File: config.mk
export PLATFORM = ihp-sg13g2
export DESIGN_NAME = spi_master
export DESIGN_NICKNAME = d
export VERILOG_FILES = /design/src/rtl/spi_master.sv
export SDC_FILE = /design/constraint.sdc
export NUM_CORES = 1
export LEC_CHECK = 0
export ABC_AREA = 1
export CORE_MARGIN = 25
export CORE_UTILIZATION = 55
export DETAILED_ROUTE_END_ITERATION = 12
export DONT_BUFFER_PORTS = 1
export PLACE_DENSITY = 0.75
export SLEW_MARGIN = 20
export SYNTH_ARGS = -nofsm -noshare
export SYNTH_HDL_FRONTEND = slang
export SYNTH_SLANG_ARGS = --single-unit
File: constraint.sdc
create_clock -name clk -period 2.9 [get_ports clk]
set_input_delay 0 -clock clk [delete_from_list [all_inputs] [get_ports clk]]
set_output_delay 0 -clock clk [all_outputs]
set_load 0.05 [all_outputs]
File: src/rtl/spi_master.sv
// SPI mode-0 master: one DATA_W-bit full-duplex frame per accepted start.
// ss is active-high and all SPI pins are registered.
module spi_master #(
  parameter int CLK_DIV = 4,
  parameter int DATA_W  = 8
) (
  input  logic              clk,
  input  logic              rst,
  input  logic              start,
  input  logic [DATA_W-1:0] tx_data,
  output logic              busy,
  output logic              done,
  output logic [DATA_W-1:0] rx_data,
  output logic              ss,
  output logic              sclk,
  output logic              mosi,
  input  logic              miso
);

  localparam int DW = $clog2(CLK_DIV + 1);
  localparam int BW = $clog2(DATA_W + 1);
  localparam logic [DW-1:0] DIV_MAX = DW'(CLK_DIV - 1);
  localparam logic [BW-1:0] BIT_MAX = BW'(DATA_W);

  typedef enum logic [1:0] {
    IDLE,
    SETUP,
    XFER,
    HOLD
  } state_t;

  state_t            state_q, state_d;
  logic [DW-1:0]     div_q, div_d;
  logic [BW-1:0]     bit_q, bit_d;
  logic [DATA_W-1:0] tx_sr_q, tx_sr_d;
  logic [DATA_W-1:0] rx_sr_q, rx_sr_d;
  logic [DATA_W-1:0] rx_data_q, rx_data_d;
  logic              ss_q, ss_d;
  logic              sclk_q, sclk_d;
  logic              mosi_q, mosi_d;
  logic              busy_q, busy_d;
  logic              done_q, done_d;
  logic              tick;

  assign tick = (div_q == DIV_MAX);

  always_ff @(posedge clk or negedge rst) begin
    if (!rst) begin
      state_q   <= IDLE;
      div_q     <= '0;
      bit_q     <= '0;
      tx_sr_q   <= '0;
      rx_sr_q   <= '0;
      rx_data_q <= '0;
      ss_q      <= 1'b0;
      sclk_q    <= 1'b0;
      mosi_q    <= 1'b0;
      busy_q    <= 1'b0;
      done_q    <= 1'b0;
    end else begin
      state_q   <= state_d;
      div_q     <= div_d;
      bit_q     <= bit_d;
      tx_sr_q   <= tx_sr_d;
      rx_sr_q   <= rx_sr_d;
      rx_data_q <= rx_data_d;
      ss_q      <= ss_d;
      sclk_q    <= sclk_d;
      mosi_q    <= mosi_d;
      busy_q    <= busy_d;
      done_q    <= done_d;
    end
  end

  always_comb begin
    state_d   = state_q;
    div_d     = div_q;
    bit_d     = bit_q;
    tx_sr_d   = tx_sr_q;
    rx_sr_d   = rx_sr_q;
    rx_data_d = rx_data_q;
    ss_d      = ss_q;
    sclk_d    = sclk_q;
    mosi_d    = mosi_q;
    busy_d    = busy_q;
    done_d    = 1'b0;
    unique case (state_q)
      IDLE: begin
        div_d = '0;
        if (start) begin
          tx_sr_d = tx_data;
          rx_sr_d = '0;
          bit_d   = '0;
          ss_d    = 1'b1;
          mosi_d  = tx_data[DATA_W-1];
          busy_d  = 1'b1;
          state_d = SETUP;
        end
      end
      SETUP: begin
        // the edge closing the lead time is the first sclk rise
        if (tick) begin
          div_d   = '0;
          sclk_d  = 1'b1;
          bit_d   = bit_q + 1'b1;
          state_d = XFER;
        end else begin
          div_d = div_q + 1'b1;
        end
      end
      XFER: begin
        if (tick) begin
          div_d  = '0;
          sclk_d = ~sclk_q;
          if (!sclk_q) begin
            bit_d = bit_q + 1'b1;
          end else begin
            rx_sr_d = {rx_sr_q[DATA_W-2:0], miso};
            if (bit_q == BIT_MAX) begin
              state_d = HOLD;
            end else begin
              tx_sr_d = {tx_sr_q[DATA_W-2:0], 1'b0};
              mosi_d  = tx_sr_q[DATA_W-2];
            end
          end
        end else begin
          div_d = div_q + 1'b1;
        end
      end
      HOLD: begin
        if (tick) begin
          div_d     = '0;
          ss_d      = 1'b0;
          mosi_d    = 1'b0;
          busy_d    = 1'b0;
          done_d    = 1'b1;
          rx_data_d = rx_sr_q;
          state_d   = IDLE;
        end else begin
          div_d = div_q + 1'b1;
        end
      end
      default: begin
        state_d = IDLE;
      end
    endcase
  end

  assign busy    = busy_q;
  assign done    = done_q;
  assign rx_data = rx_data_q;
  assign ss      = ss_q;
  assign sclk    = sclk_q;
  assign mosi    = mosi_q;

endmodule
==> impl_results.md, run 1 <==
* Worst-path clk slew at 40 ps
* Post_cts resized at 0
* TritonRoute pass-1 iters at 4
* Leak pwr at between 100 and 150 nW
* Max-slew violations at 0
* CTS max path bufs at 2
* Yosys top cell by area: dfrbpq_1
* PD cells at 463.4 nW/um2
* Post-DP HPWL at approximately 3600 um
* Placed cell area at 3030 um2
* Post-CTS Setup Bufs at 0
* TritonCTS Sinks at 36
* Clk root buf: buf_4
* DR WL Metal4 at 61 um
* Largest cells by area after synthesis: dfrbpq_1 58%, nand2_1 11%, o21ai_1 8.3%, mux2_1 4.8%, inv_1 3.6%
* Die Wd at 124.5 um
* Worst-Margin Slew at 436.8 ps
* Slew HR at 0.8258
* Initial Util at 0.5748
* Share of layout cells above drive strength 1 at 0.09953
* Count leader, synth: nand2_1
* Yosys cell types at 22
* Layout area overhead at 10.52%
* Register area share after synthesis at 0.5779
* Vias at between 1,000 and 1,500
* Post-Syn Instances at 183
* Number of buffers inserted by port buffering at 0
* Crit path time final at 1350 ps
* Final Net Count at 221
* Row Count at 19
* H-tree depth at 3
* Vias/cell at a little under 6
* Crit start category: flip-flop
* Setup CP Type: flip-flop to flip-flop
* Clock Latency Late Sink at approximately 220 ps
* RSZ-0062 raised after global routing: false
* Largest net degree at the start of global routing at 37
* Syn avg cell area at ~17 um2
* IO Pins at 25
* RePlAce Congestion at 0.5103
* DR DRC count at 0
* Post-synth top cells: 47 x nand2_1, 36 x dfrbpq_1, 28 x o21ai_1
* First-pass GRT wire length at 7848 um
* Post-Syn Nets at 195
* Maximum vdd ir drop at approximately 0.0042 V
* Fin area at ~3400 um2
* Max-fanout violation count at 0
* Initial drt markers at 139
* FF+latch count, synth at 36
* Post-synth top area share at 0.5779
* GRT Residual Overflow at 0
* Initial antenna violation count at 0
* HP Class: input pin to flip-flop
* Max Fclk at ~0.74 GHz
* Drt wl/cell at 23.08 um
* WL final at 4870 um
* Top_reg_cell synth: dfrbpq_1
* # Max-Cap Violations at 0
* CTS Hold Bufs at 9
* Die ar. at 15,500 um2
* Netlist Area Pre-Place at ~3100 um2
* TAP cells at 0
* Total Routing Usage GR at 0.04561
* Final setup viols at 0
* Total core area at between 5000 and 6000 um2
* Post-route ant nets at 0
* CTS tree: built
* Crit path required time at 2990 ps
* Detail Route Metal3 WL at 2123 um
* Critical path arrival at ~1400 ps
* Fin. Hold Viols at 0
* Final period util at 0.4657
* CTS buffer count at 9
* Yosys warns at 1
* Crit path capture type: flip-flop
* Length of routed wiring on Metal2 at 2685 um
* Number of global-route vias before repair at 1,256
* Crit Path Max Fanout at 7
* Antenna Diode Count at 0
* Status: finished clean
* Total negative slack at 0 ps
* Clock skew at 5.840 ps
* Height of the die at 124.5 um
-- area by class of cell --
type / instances / area, um2
Fill cell: 274 / 1936
Multi-Input combinational cell: 120 / 1107
Sequential cell: 36 / 1764
Inverter: 21 / 116.1
Clock inverter: 4 / 21.77
Clock buffer: 9 / 130.6
Timing Repair Buffer: 21 / 234.1
-- state kept, by name, summed over array words and instances, names as in the netlist, 2 cells and up --
register  cells
div_q         3
tx_sr_q       7
state_q       2
rx_data       8
bit_q         4
rx_sr_q       8
-- metrics by stage --
| step | power [mW] | setup WS (ps) | std cells | util | hold slack [ps] |
|---|---|---|---|---|---|
| global placement | 1.304 | 1635 | 183 | 0.5707 | 115.0 |
| finish | 1.563 | 1550 | 211 | 0.6353 | 8.564 |
| global route | 1.664 | 1412 | 211 | 0.6353 | 28.70 |
| CTS | 1.571 | 1569 | 205 | 0.6271 | 11.88 |
| floorplan | 1.253 | 1885 | 183 | - | 97.01 |
| detailed placement | 1.328 | 1584 | 183 | 0.5707 | 117.9 |
-- report_power, final --
group | switching [mW] | internal, mW | total [mW]
clock network | 0.109 | 0.118 | 0.227
registers | 0.114 | 0.854 | 0.968
logic | 0.241 | 0.127 | 0.368
total | 0.464 | 1.10 | 1.56
-- cells by family after synthesis --
group / count (synthesis) / share of synthesized area
AND/OR/NAND/NOR: 77 / 0.2069
XOR/XNOR: 1 / 0.004756
flip-flops: 36 / 0.5779
buffers and inverters: 27 / 0.05945
multiplexers: 8 / 0.04756
AO/OA/AOI/OAI: 34 / 0.1034
-- cells in the final DEF, fill, tap and decap left out --
master	count
nand2_1	47
nand2b_1	2
inv_1	24
nand4_1	2
a21oi_1	4
buf_4	9
nand3b_1	2
dlygate4sd3_1	9
a22oi_1	1
mux2_1	8
a21oi_2	1
o21ai_1	28
xor2_1	1
dfrbpq_1	36
inv_2	1
nor2_1	8
nand2_2	6
nor2_2	4
nand3_1	3
and3_1	1
buf_1	12
nor3_1	2
-- routing by layer --
layer	global-route usage	share of wire
Metal2	0.1189	0.55
Metal3	0.06928	0.44
Metal4	0	0.013
Metal5	0	0
-- final timing paths --
| path | startpoint | end | slack (ps) | depth (start not counted) |
|---|---|---|---|---|
| max in group asynchronous | rst | state_q[1] | 1930 | 4 |
| hold / removal | tx_data[7] | mosi | 9 | 3 |
| setup / recovery | state_q[1] | tx_sr_q[1] | 1550 | 9 |
| hold reg to reg | div_q[0] | div_q[0] | 290 | 1 |
| setup reg to reg | state_q[1] | tx_sr_q[1] | 1550 | 9 |
| min in group asynchronous | rst | rx_sr_q[4] | 410 | 2 |
-- worst max-delay path, cell delays in order (launching register included) --
cell and delay, ps:
dfrbpq_1 270, inv_2 80, nor2_2 110, nand2_1 110
nand2_1 70, nand2_2 70, nor2_2 170, buf_1 200
nand2b_1 90, o21ai_1 40
No activity file was read; power rests on OpenSTA's default activity.
==> run 2, diff against run 1 <==
Settings changed: ABC_AREA 1 to 0.
Clock period 2.9 ns to 1.3 ns, I/O delays scaled along.
==> run 2 against run 1 <==
  * Maximum frequency increased by 14%
  * Critical path depth decreased by 4
  * Clock-buffer cell count unchanged
  * Setup slack got worse by 1400 ps
  * Total power increased by 30%
  * Clock skew about the same
  * Sequential power increased by 53%
  * Final area increased by 3.3%
  * Critical path type unchanged
  * Hold slack improved by 4.2 ps
  * Non-clock buffer count increased by 5
  * Sequential cell count unchanged
  * Clock power increased by 130%
==> impl_results.md, run 2 <==
* Metal2 usage at 0.1210 (+0.002033)
* H-tree depth at 3 (unchanged)
* Crit path capture type: flip-flop
* Post-route ant nets at 0 (unchanged)
* TritonRoute pass-1 iters at 4 (unchanged)
* CTS buffer count at 9 (unchanged)
* Vias/cell at 6.628 (+14%)
* Initial drt markers at 69 (-50%)
* Fill cells at 254 (-7.3%)
* Syn avg cell area at 20.48 um2 (+23%)
* Post-DP HPWL at 3672 um (+3.2%)
* Seq. cell area at 1764 um2 (unchanged)
* Top Usage Layer GRT: Metal2
* WL final at 5171 um (+6.2%)
* Layout Utilization at 0.6478 (+0.01244)
* Logic pwr share at 0.022 (-0.213)
* Die ar. at 15,810 um2 (+2.0%)
* Fin. Hold Viols at 0 (unchanged)
* Critical R2R Launch: state_q[1]
* Height of the die at 125.7 um (+0.99%)
* Leak pwr at 140.2 nW (+2.9%)
* Post-synth top cells: 36 x dfrbpq_1, 21 x mux2_1, 11 x o21ai_1
* Status: finished clean
* Yosys warns at 1 (unchanged)
* Crit path required time at 1410 ps (-1580 ps)
* Max-slew violations at 0 (unchanged)
* Hold path cells at 2 (-1)
* TritonCTS Sinks at 36 (unchanged)
* Die Wd at 125.7 um (+0.99%)
* Antenna Diode Count at 0 (unchanged)
* DR DRC count at 0 (unchanged)
* Crit start category: flip-flop
* Hold WS at 12.73 ps (+4.168 ps)
* Max-fanout violation count at 0 (unchanged)
* Largest cells by area after synthesis: dfrbpq_1 56%, mux2_1 12%, mux2_2 5.1%, o21ai_1 3.2%, and2_1 2.9%
* Sw frac at 0.1371 (-0.1600)
* IO Pins at 25 (unchanged)
* Final period util at 0.9092 (+0.4435)
* TAP cells at 0 (unchanged)
* Netlist Area Pre-Place at 3153 um2 (+3.3%)
* Post-synth top area share at 0.5593 (-0.01860)
* Clk root buf: buf_4
* Metal4 usage at 0 (unchanged)
* Row Count at 19 (unchanged)
* Clock skew at 5.612 ps (-0.2279 ps)
* Worst-path clk slew at 40 ps (about the same)
* Clock Power Share at 0.254 (+0.109)
* HP Class: input pin to flip-flop
* Crit Path Max Fanout at 7 (unchanged)
* RSZ-0062 raised after global routing: false
* FF-to-FF End: bit_q[1]
* Crit-path slowest cell: dfrbpq_1
* GRT Residual Overflow at 0 (unchanged)
* Post-Syn Instances at 154 (-16%)
* Number of buffers inserted by port buffering at 0 (unchanged)
* PD cells at 585.5 nW/um2 (+26%)
* Crit path time final at 1182 ps (-168.5 ps)
* Setup CP Type: flip-flop to flip-flop
* Slew HR at 0.8301 (+0.004277)
* Min-delay src: tx_data[3]
* Yosys top cell by area: dfrbpq_1
* Vias at 1,213 (-1.1%)
* Layout area overhead at 10.47% (about the same)
* Worst-Margin Slew at 426.1 ps (-10.73 ps)
* Number of global-route vias before repair at 1,202 (-4.3%)
* Flop pwr share at 0.724 (+0.105)
* CTS max path bufs at 2 (unchanged)
* Net switching power at 279.7 uW (-40%)
* Critical-path cell list: buf_1, xor2_1, nand2b_1, a221oi_1, mux2_1
* RePlAce Congestion at 0.5098 (about the same)
* Register area share after synthesis at 0.5593 (-0.01860)
* Total negative slack at 0 ps (unchanged)
* GR Util Metal3 at 0.07124 (+0.001955)
* Initial antenna violation count at 0 (unchanged)
* First-pass GRT wire length at 7891 um (+0.55%)
* # Max-Cap Violations at 0 (unchanged)
* Maximum vdd ir drop at 0.002492 V (-41%)
* Yosys cell types at 25 (+14%)
* Final Net Count at 193 (-13%)
* Max Fclk at 0.8461 GHz (+14%)
* Max stage delay on crit path at 240 ps (-30 ps)
* Total Routing Usage GR at 0.04659 (+0.0009772)
* Share of layout cells above drive strength 1 at 0.1148 (+0.01523)
* Total core area at 5378 um2 (+1.3%)
* Count leader, synth: dfrbpq_1
* Clock Latency Late Sink at 220 ps (about the same)
* Multi-input gate area at 1256 um2 (+13%)
* Critical path arrival at 1290 ps (-150 ps)
* Hold Path Sink: tx_sr_q[3]
* Worst R2R Path Depth at 5 (-4)
* Worst R2R Setup Slack at 120 ps (-1430 ps)
* FF+latch count, synth at 36 (unchanged)
* Largest net degree at the start of global routing at 37 (unchanged)
* Setup ws final at 118.0 ps (-1431 ps)
* Drt wl/cell at 28.26 um (+22%)
* Post-CTS Setup Bufs at 0 (unchanged)
* Placement Setup Slack at 101.4 ps (-1482 ps)
* Initial Util at 0.5864 (+0.01152)
* Commonest non-fill, non-tap cell in the layout: dfrbpq_1
* Most frequent cells in the layout: 36 x dfrbpq_1, 21 x mux2_1, 16 x buf_1, 11 x o21ai_1
* Final setup viols at 0 (unchanged)
* Top_reg_cell synth: dfrbpq_1
* CTS tree: built
* Cell Int Power at 1.760 mW (+60%)
* Post-Syn Nets at 166 (-15%)
run 2: changes by cell type in the layout (fill, tap and decap cells not counted), moves of 6 or more:
cell     delta
mux2_2      +8
mux2_1     +13
nand2_2     -6
and2_1     +10
inv_1      -14
o21ai_1    -17
nand2_1    -38
run 2: worst max path at each step:
| stage | endpoint | from | slack [ps] |
|---|---|---|---|
| 2_1_floorplan | tx_sr_q[1] | sclk | 110 |
| 5_1_grt | bit_q[1] | state_q[1] | 30 |
| 4_1_cts | bit_q[2] | state_q[1] | 100 |
| 3_3_place_gp | bit_q[1] | state_q[1] | 170 |
| 6_report | bit_q[1] | state_q[1] | 120 |
| 3_5_place_dp | bit_q[1] | state_q[1] | 100 |
run 2: layer usage:
metal / share of wire / vias to the layer above / routed length [um]
Metal4: 0.015 / 0 / 78
Metal1: - / 619 / -
Metal5: 0 / - / 0
Metal3: 0.45 / 27 / 2326
Metal2: 0.53 / 567 / 2765
run 2: through the flow:
step                      power (mW)  std cells  cell area (um2)
final                          2.040        183             3484
after global routing           2.110        183             3484
after CTS                      2.038        174             3387
after detailed placement       1.506        156             3153
after global placement         1.505        156             3153
after floorplan                1.504        154             3153
run 2: logic make-up after synthesis:
group | Yosys count | synth area share
compound gates | 26 | 0.08569
simple gates | 44 | 0.1260
xor+xnor | 3 | 0.01381
flops | 36 | 0.5593
mux | 29 | 0.1715
buf+inv | 16 | 0.04373
run 2: critical path, delay by kind of cell, from the launching register on:
kind | cells | cell delay [ps]
DFF | 1 | 240
buffers and inverters | 1 | 160
xor gates and xnor gates | 1 | 240
and+or+nand+nor | 1 | 130
muxes | 1 | 130
AOI/OAI and AO/OA | 1 | 170
run 2: final cells by class:
type | instances | share of cell area
clock buffers | 9 | 0.03750
clock inverters | 4 | 0.006250
inverters | 6 | 0.009375
multi-input cells | 102 | 0.3604
flip-flops and latches | 36 | 0.5063
repair buffers | 26 | 0.08021
run 2: timing repair:
item	in CTS	in global routing
hold buffers	5	3
hold endpoints to repair	41	3
resized for setup	0	1
endpoints found under the setup margin	0	1
run 2: power groups by stage:
stage | Combinational (mW) | Clock [mW] | Sequential (mW)
3_3_place_gp | 0.0115 | 0 | 1.49
2_1_floorplan | 0.0113 | 0 | 1.49
4_1_cts | 0.0355 | 0.525 | 1.48
6_report | 0.0449 | 0.518 | 1.48
3_5_place_dp | 0.0122 | 0 | 1.49
5_1_grt | 0.0487 | 0.586 | 1.48
==> run 3, diff against run 2 <==
Settings changed: GPL_TIMING_DRIVEN from default to 0.
==> run 3 against run 2 <==
  * Global-route usage is 0.21 points higher
  * Maximum frequency shrank 7.0%
  * Combinational power is 0.9% higher
  * Clock power about the same
  * Critical endpoint is now tx_sr_q[1]
  * Highest routed layer unchanged
==> impl_results.md, run 3 (same netlist as run 2, synthesis figures left out) <==
* Status: finished clean
* Vias at 1,263 (+4.1%)
* Post-route ant nets at 0 (unchanged)
* CTS max path bufs at 2 (unchanged)
* Leak pwr at 134.6 nW (-4.0%)
* Commonest non-fill, non-tap cell in the layout: dfrbpq_1
* Worst R2R Path Depth at 8 (+3)
* Max Fclk at 0.7865 GHz (-7.0%)
* Die Wd at 125.7 um (unchanged)
* Crit path time final at 1271 ps (+89.46 ps)
* TAP cells at 0 (unchanged)
* Antenna Diode Count at 0 (unchanged)
* Cells after DPL at 161 (+3.2%)
* H-tree depth at 3 (unchanged)
* Clock skew at 6.132 ps (+0.5199 ps)
* Clk root buf: buf_4
* CTS buffer count at 9 (unchanged)
* Setup ws final at 28.59 ps (-89.46 ps)
* Worst-Margin Slew at 261.5 ps (-164.6 ps)
* DR DRC count at 0 (unchanged)
* Number of buffers inserted by port buffering at 0 (unchanged)
* Die ar. at 15,810 um2 (unchanged)
* Max-fanout violation count at 0 (unchanged)
* Placement Setup Slack at -248.7 ps (-350.0 ps)
* Total core area at 5378 um2 (unchanged)
* GRT Residual Overflow at 0 (unchanged)
* Hold WS at 9.667 ps (-3.065 ps)
* Row Count at 19 (unchanged)
* Layout Utilization at 0.6781 (+0.03036)
* Height of the die at 125.7 um (unchanged)
* Tot Pwr at 2.042 mW (+0.13%)
* Number of global-route vias before repair at 1,268 (+5.5%)
* RSZ-0062 raised after global routing: true
* FF-to-FF End: tx_sr_q[1]
* Worst R2R Setup Slack at 30 ps (-90 ps)
* Post-DP HPWL at 3766 um (+2.6%)
* WL final at 5626 um (+8.8%)
* Initial antenna violation count at 0 (unchanged)
* Layout area overhead at 15.65%
* Non-Filler Instances at 195 (+6.6%)
* CP Launch Point: div_q[2]
* Vias/cell at 6.477 (-2.3%)
* Total negative slack at 0 ps (unchanged)
* Max-slew violations at 0 (unchanged)
* Final period util at 0.9780 (+0.06881)
* Initial drt markers at 64 (-7.2%)
* Total Routing Usage GR at 0.04870 (+0.002115)
* Crit Path Max Fanout at 7 (unchanged)
* PD cells at 560.0 nW/um2 (-4.4%)
* Crit start category: flip-flop
* Crit path required time at 1400 ps (about the same)
* Slew HR at 0.8957 (+0.06564)
* Most frequent cells in the layout: 32 x dfrbpq_1, 21 x mux2_1, 19 x buf_1, 12 x buf_4, 11 x o21ai_1
* Final Net Count at 205 (+6.2%)
* Share of layout cells above drive strength 1 at 0.1744 (+0.05960)
* TritonRoute pass-1 iters at 4 (unchanged)
* RePlAce Congestion at 0.5090 (-0.16%)
* # Max-Cap Violations at 0 (unchanged)
* First-pass GRT wire length at 8395 um (+6.4%)
* IO Pins at 25 (unchanged)
* Clock Latency Late Sink at 220 ps (about the same)
* HP Class: input pin to flip-flop
* Final setup viols at 0 (unchanged)
* Fin. Hold Viols at 0 (unchanged)
* TritonCTS Sinks at 36 (unchanged)
* CTS tree: built
* Placed cell area at 3204 um2 (+1.6%)
* Setup CP Type: flip-flop to flip-flop
* Maximum vdd ir drop at 0.004885 V (+96%)
* Largest net degree at the start of global routing at 37 (unchanged)
* Worst-path clk slew at 40 ps (about the same)
* Fin area at 3647 um2 (+4.7%)
* Crit path capture type: flip-flop
* Drt wl/cell at 28.85 um (+2.1%)
* Worst Setup EP: tx_sr_q[1]
* Critical path arrival at 1370 ps (+80 ps)
* Initial Util at 0.5864 (unchanged)
* Critical R2R Launch: div_q[2]
==> run 3: worst min path at each step <==
stage	slack [ps]	from	end	depth (start not counted)
6_report	10	tx_data[3]	tx_sr_q[3]	2
5_1_grt	7	tx_data[3]	tx_sr_q[3]	2
4_1_cts	5	tx_data[3]	tx_sr_q[3]	2
3_5_place_dp	100	tx_data[0]	tx_sr_q[0]	2
3_3_place_gp	100	tx_data[0]	tx_sr_q[0]	2
2_1_floorplan	100	rst	bit_q[0]	0
==> run 3: critical path, cell delays in order (launching register included) <==
cell and delay (ps):
dfrbpq_2 190, nand3b_1 100, buf_4 100, a221oi_1 200, buf_4 160, buf_16 70
and2_1 90, buf_8 90, mux2_1 150
==> run 3: what timing repair did <==
item | in CTS | in global routing
pin swaps | 1 | 1
resized for setup | 9 | 6
endpoints found under the setup margin | 22 | 22
setup buffers | 1 | 6
hold buffers | 8 | 0
endpoints found under the hold margin | 44 | 0
==> run 3: power breakdown <==
part           internal (mW)  switching, mW  total, mW
registers               1.47        0.00376       1.48
clock network          0.263          0.257      0.519
logic                 0.0253         0.0200     0.0453
==> run 3: cell type report <==
class | instances | area (um2)
clock inverters | 4 | 21.77
plain buffers | 10 | 105.2
fillers | 243 | 1731
repair buffers | 28 | 330.2
multi-input cells | 102 | 1256
flip-flops and latches | 36 | 1771
clock buffers | 9 | 130.6
inverters | 6 | 32.66
==> run 3: per-layer routing <==
metal   track usage  vias to the layer above  routed length [um]
Metal5            0                        -                   0
Metal4            0                        0                 211
Metal3      0.07687                       44                2422
Metal2       0.1233                      579                2992
Metal1            -                      640                   -
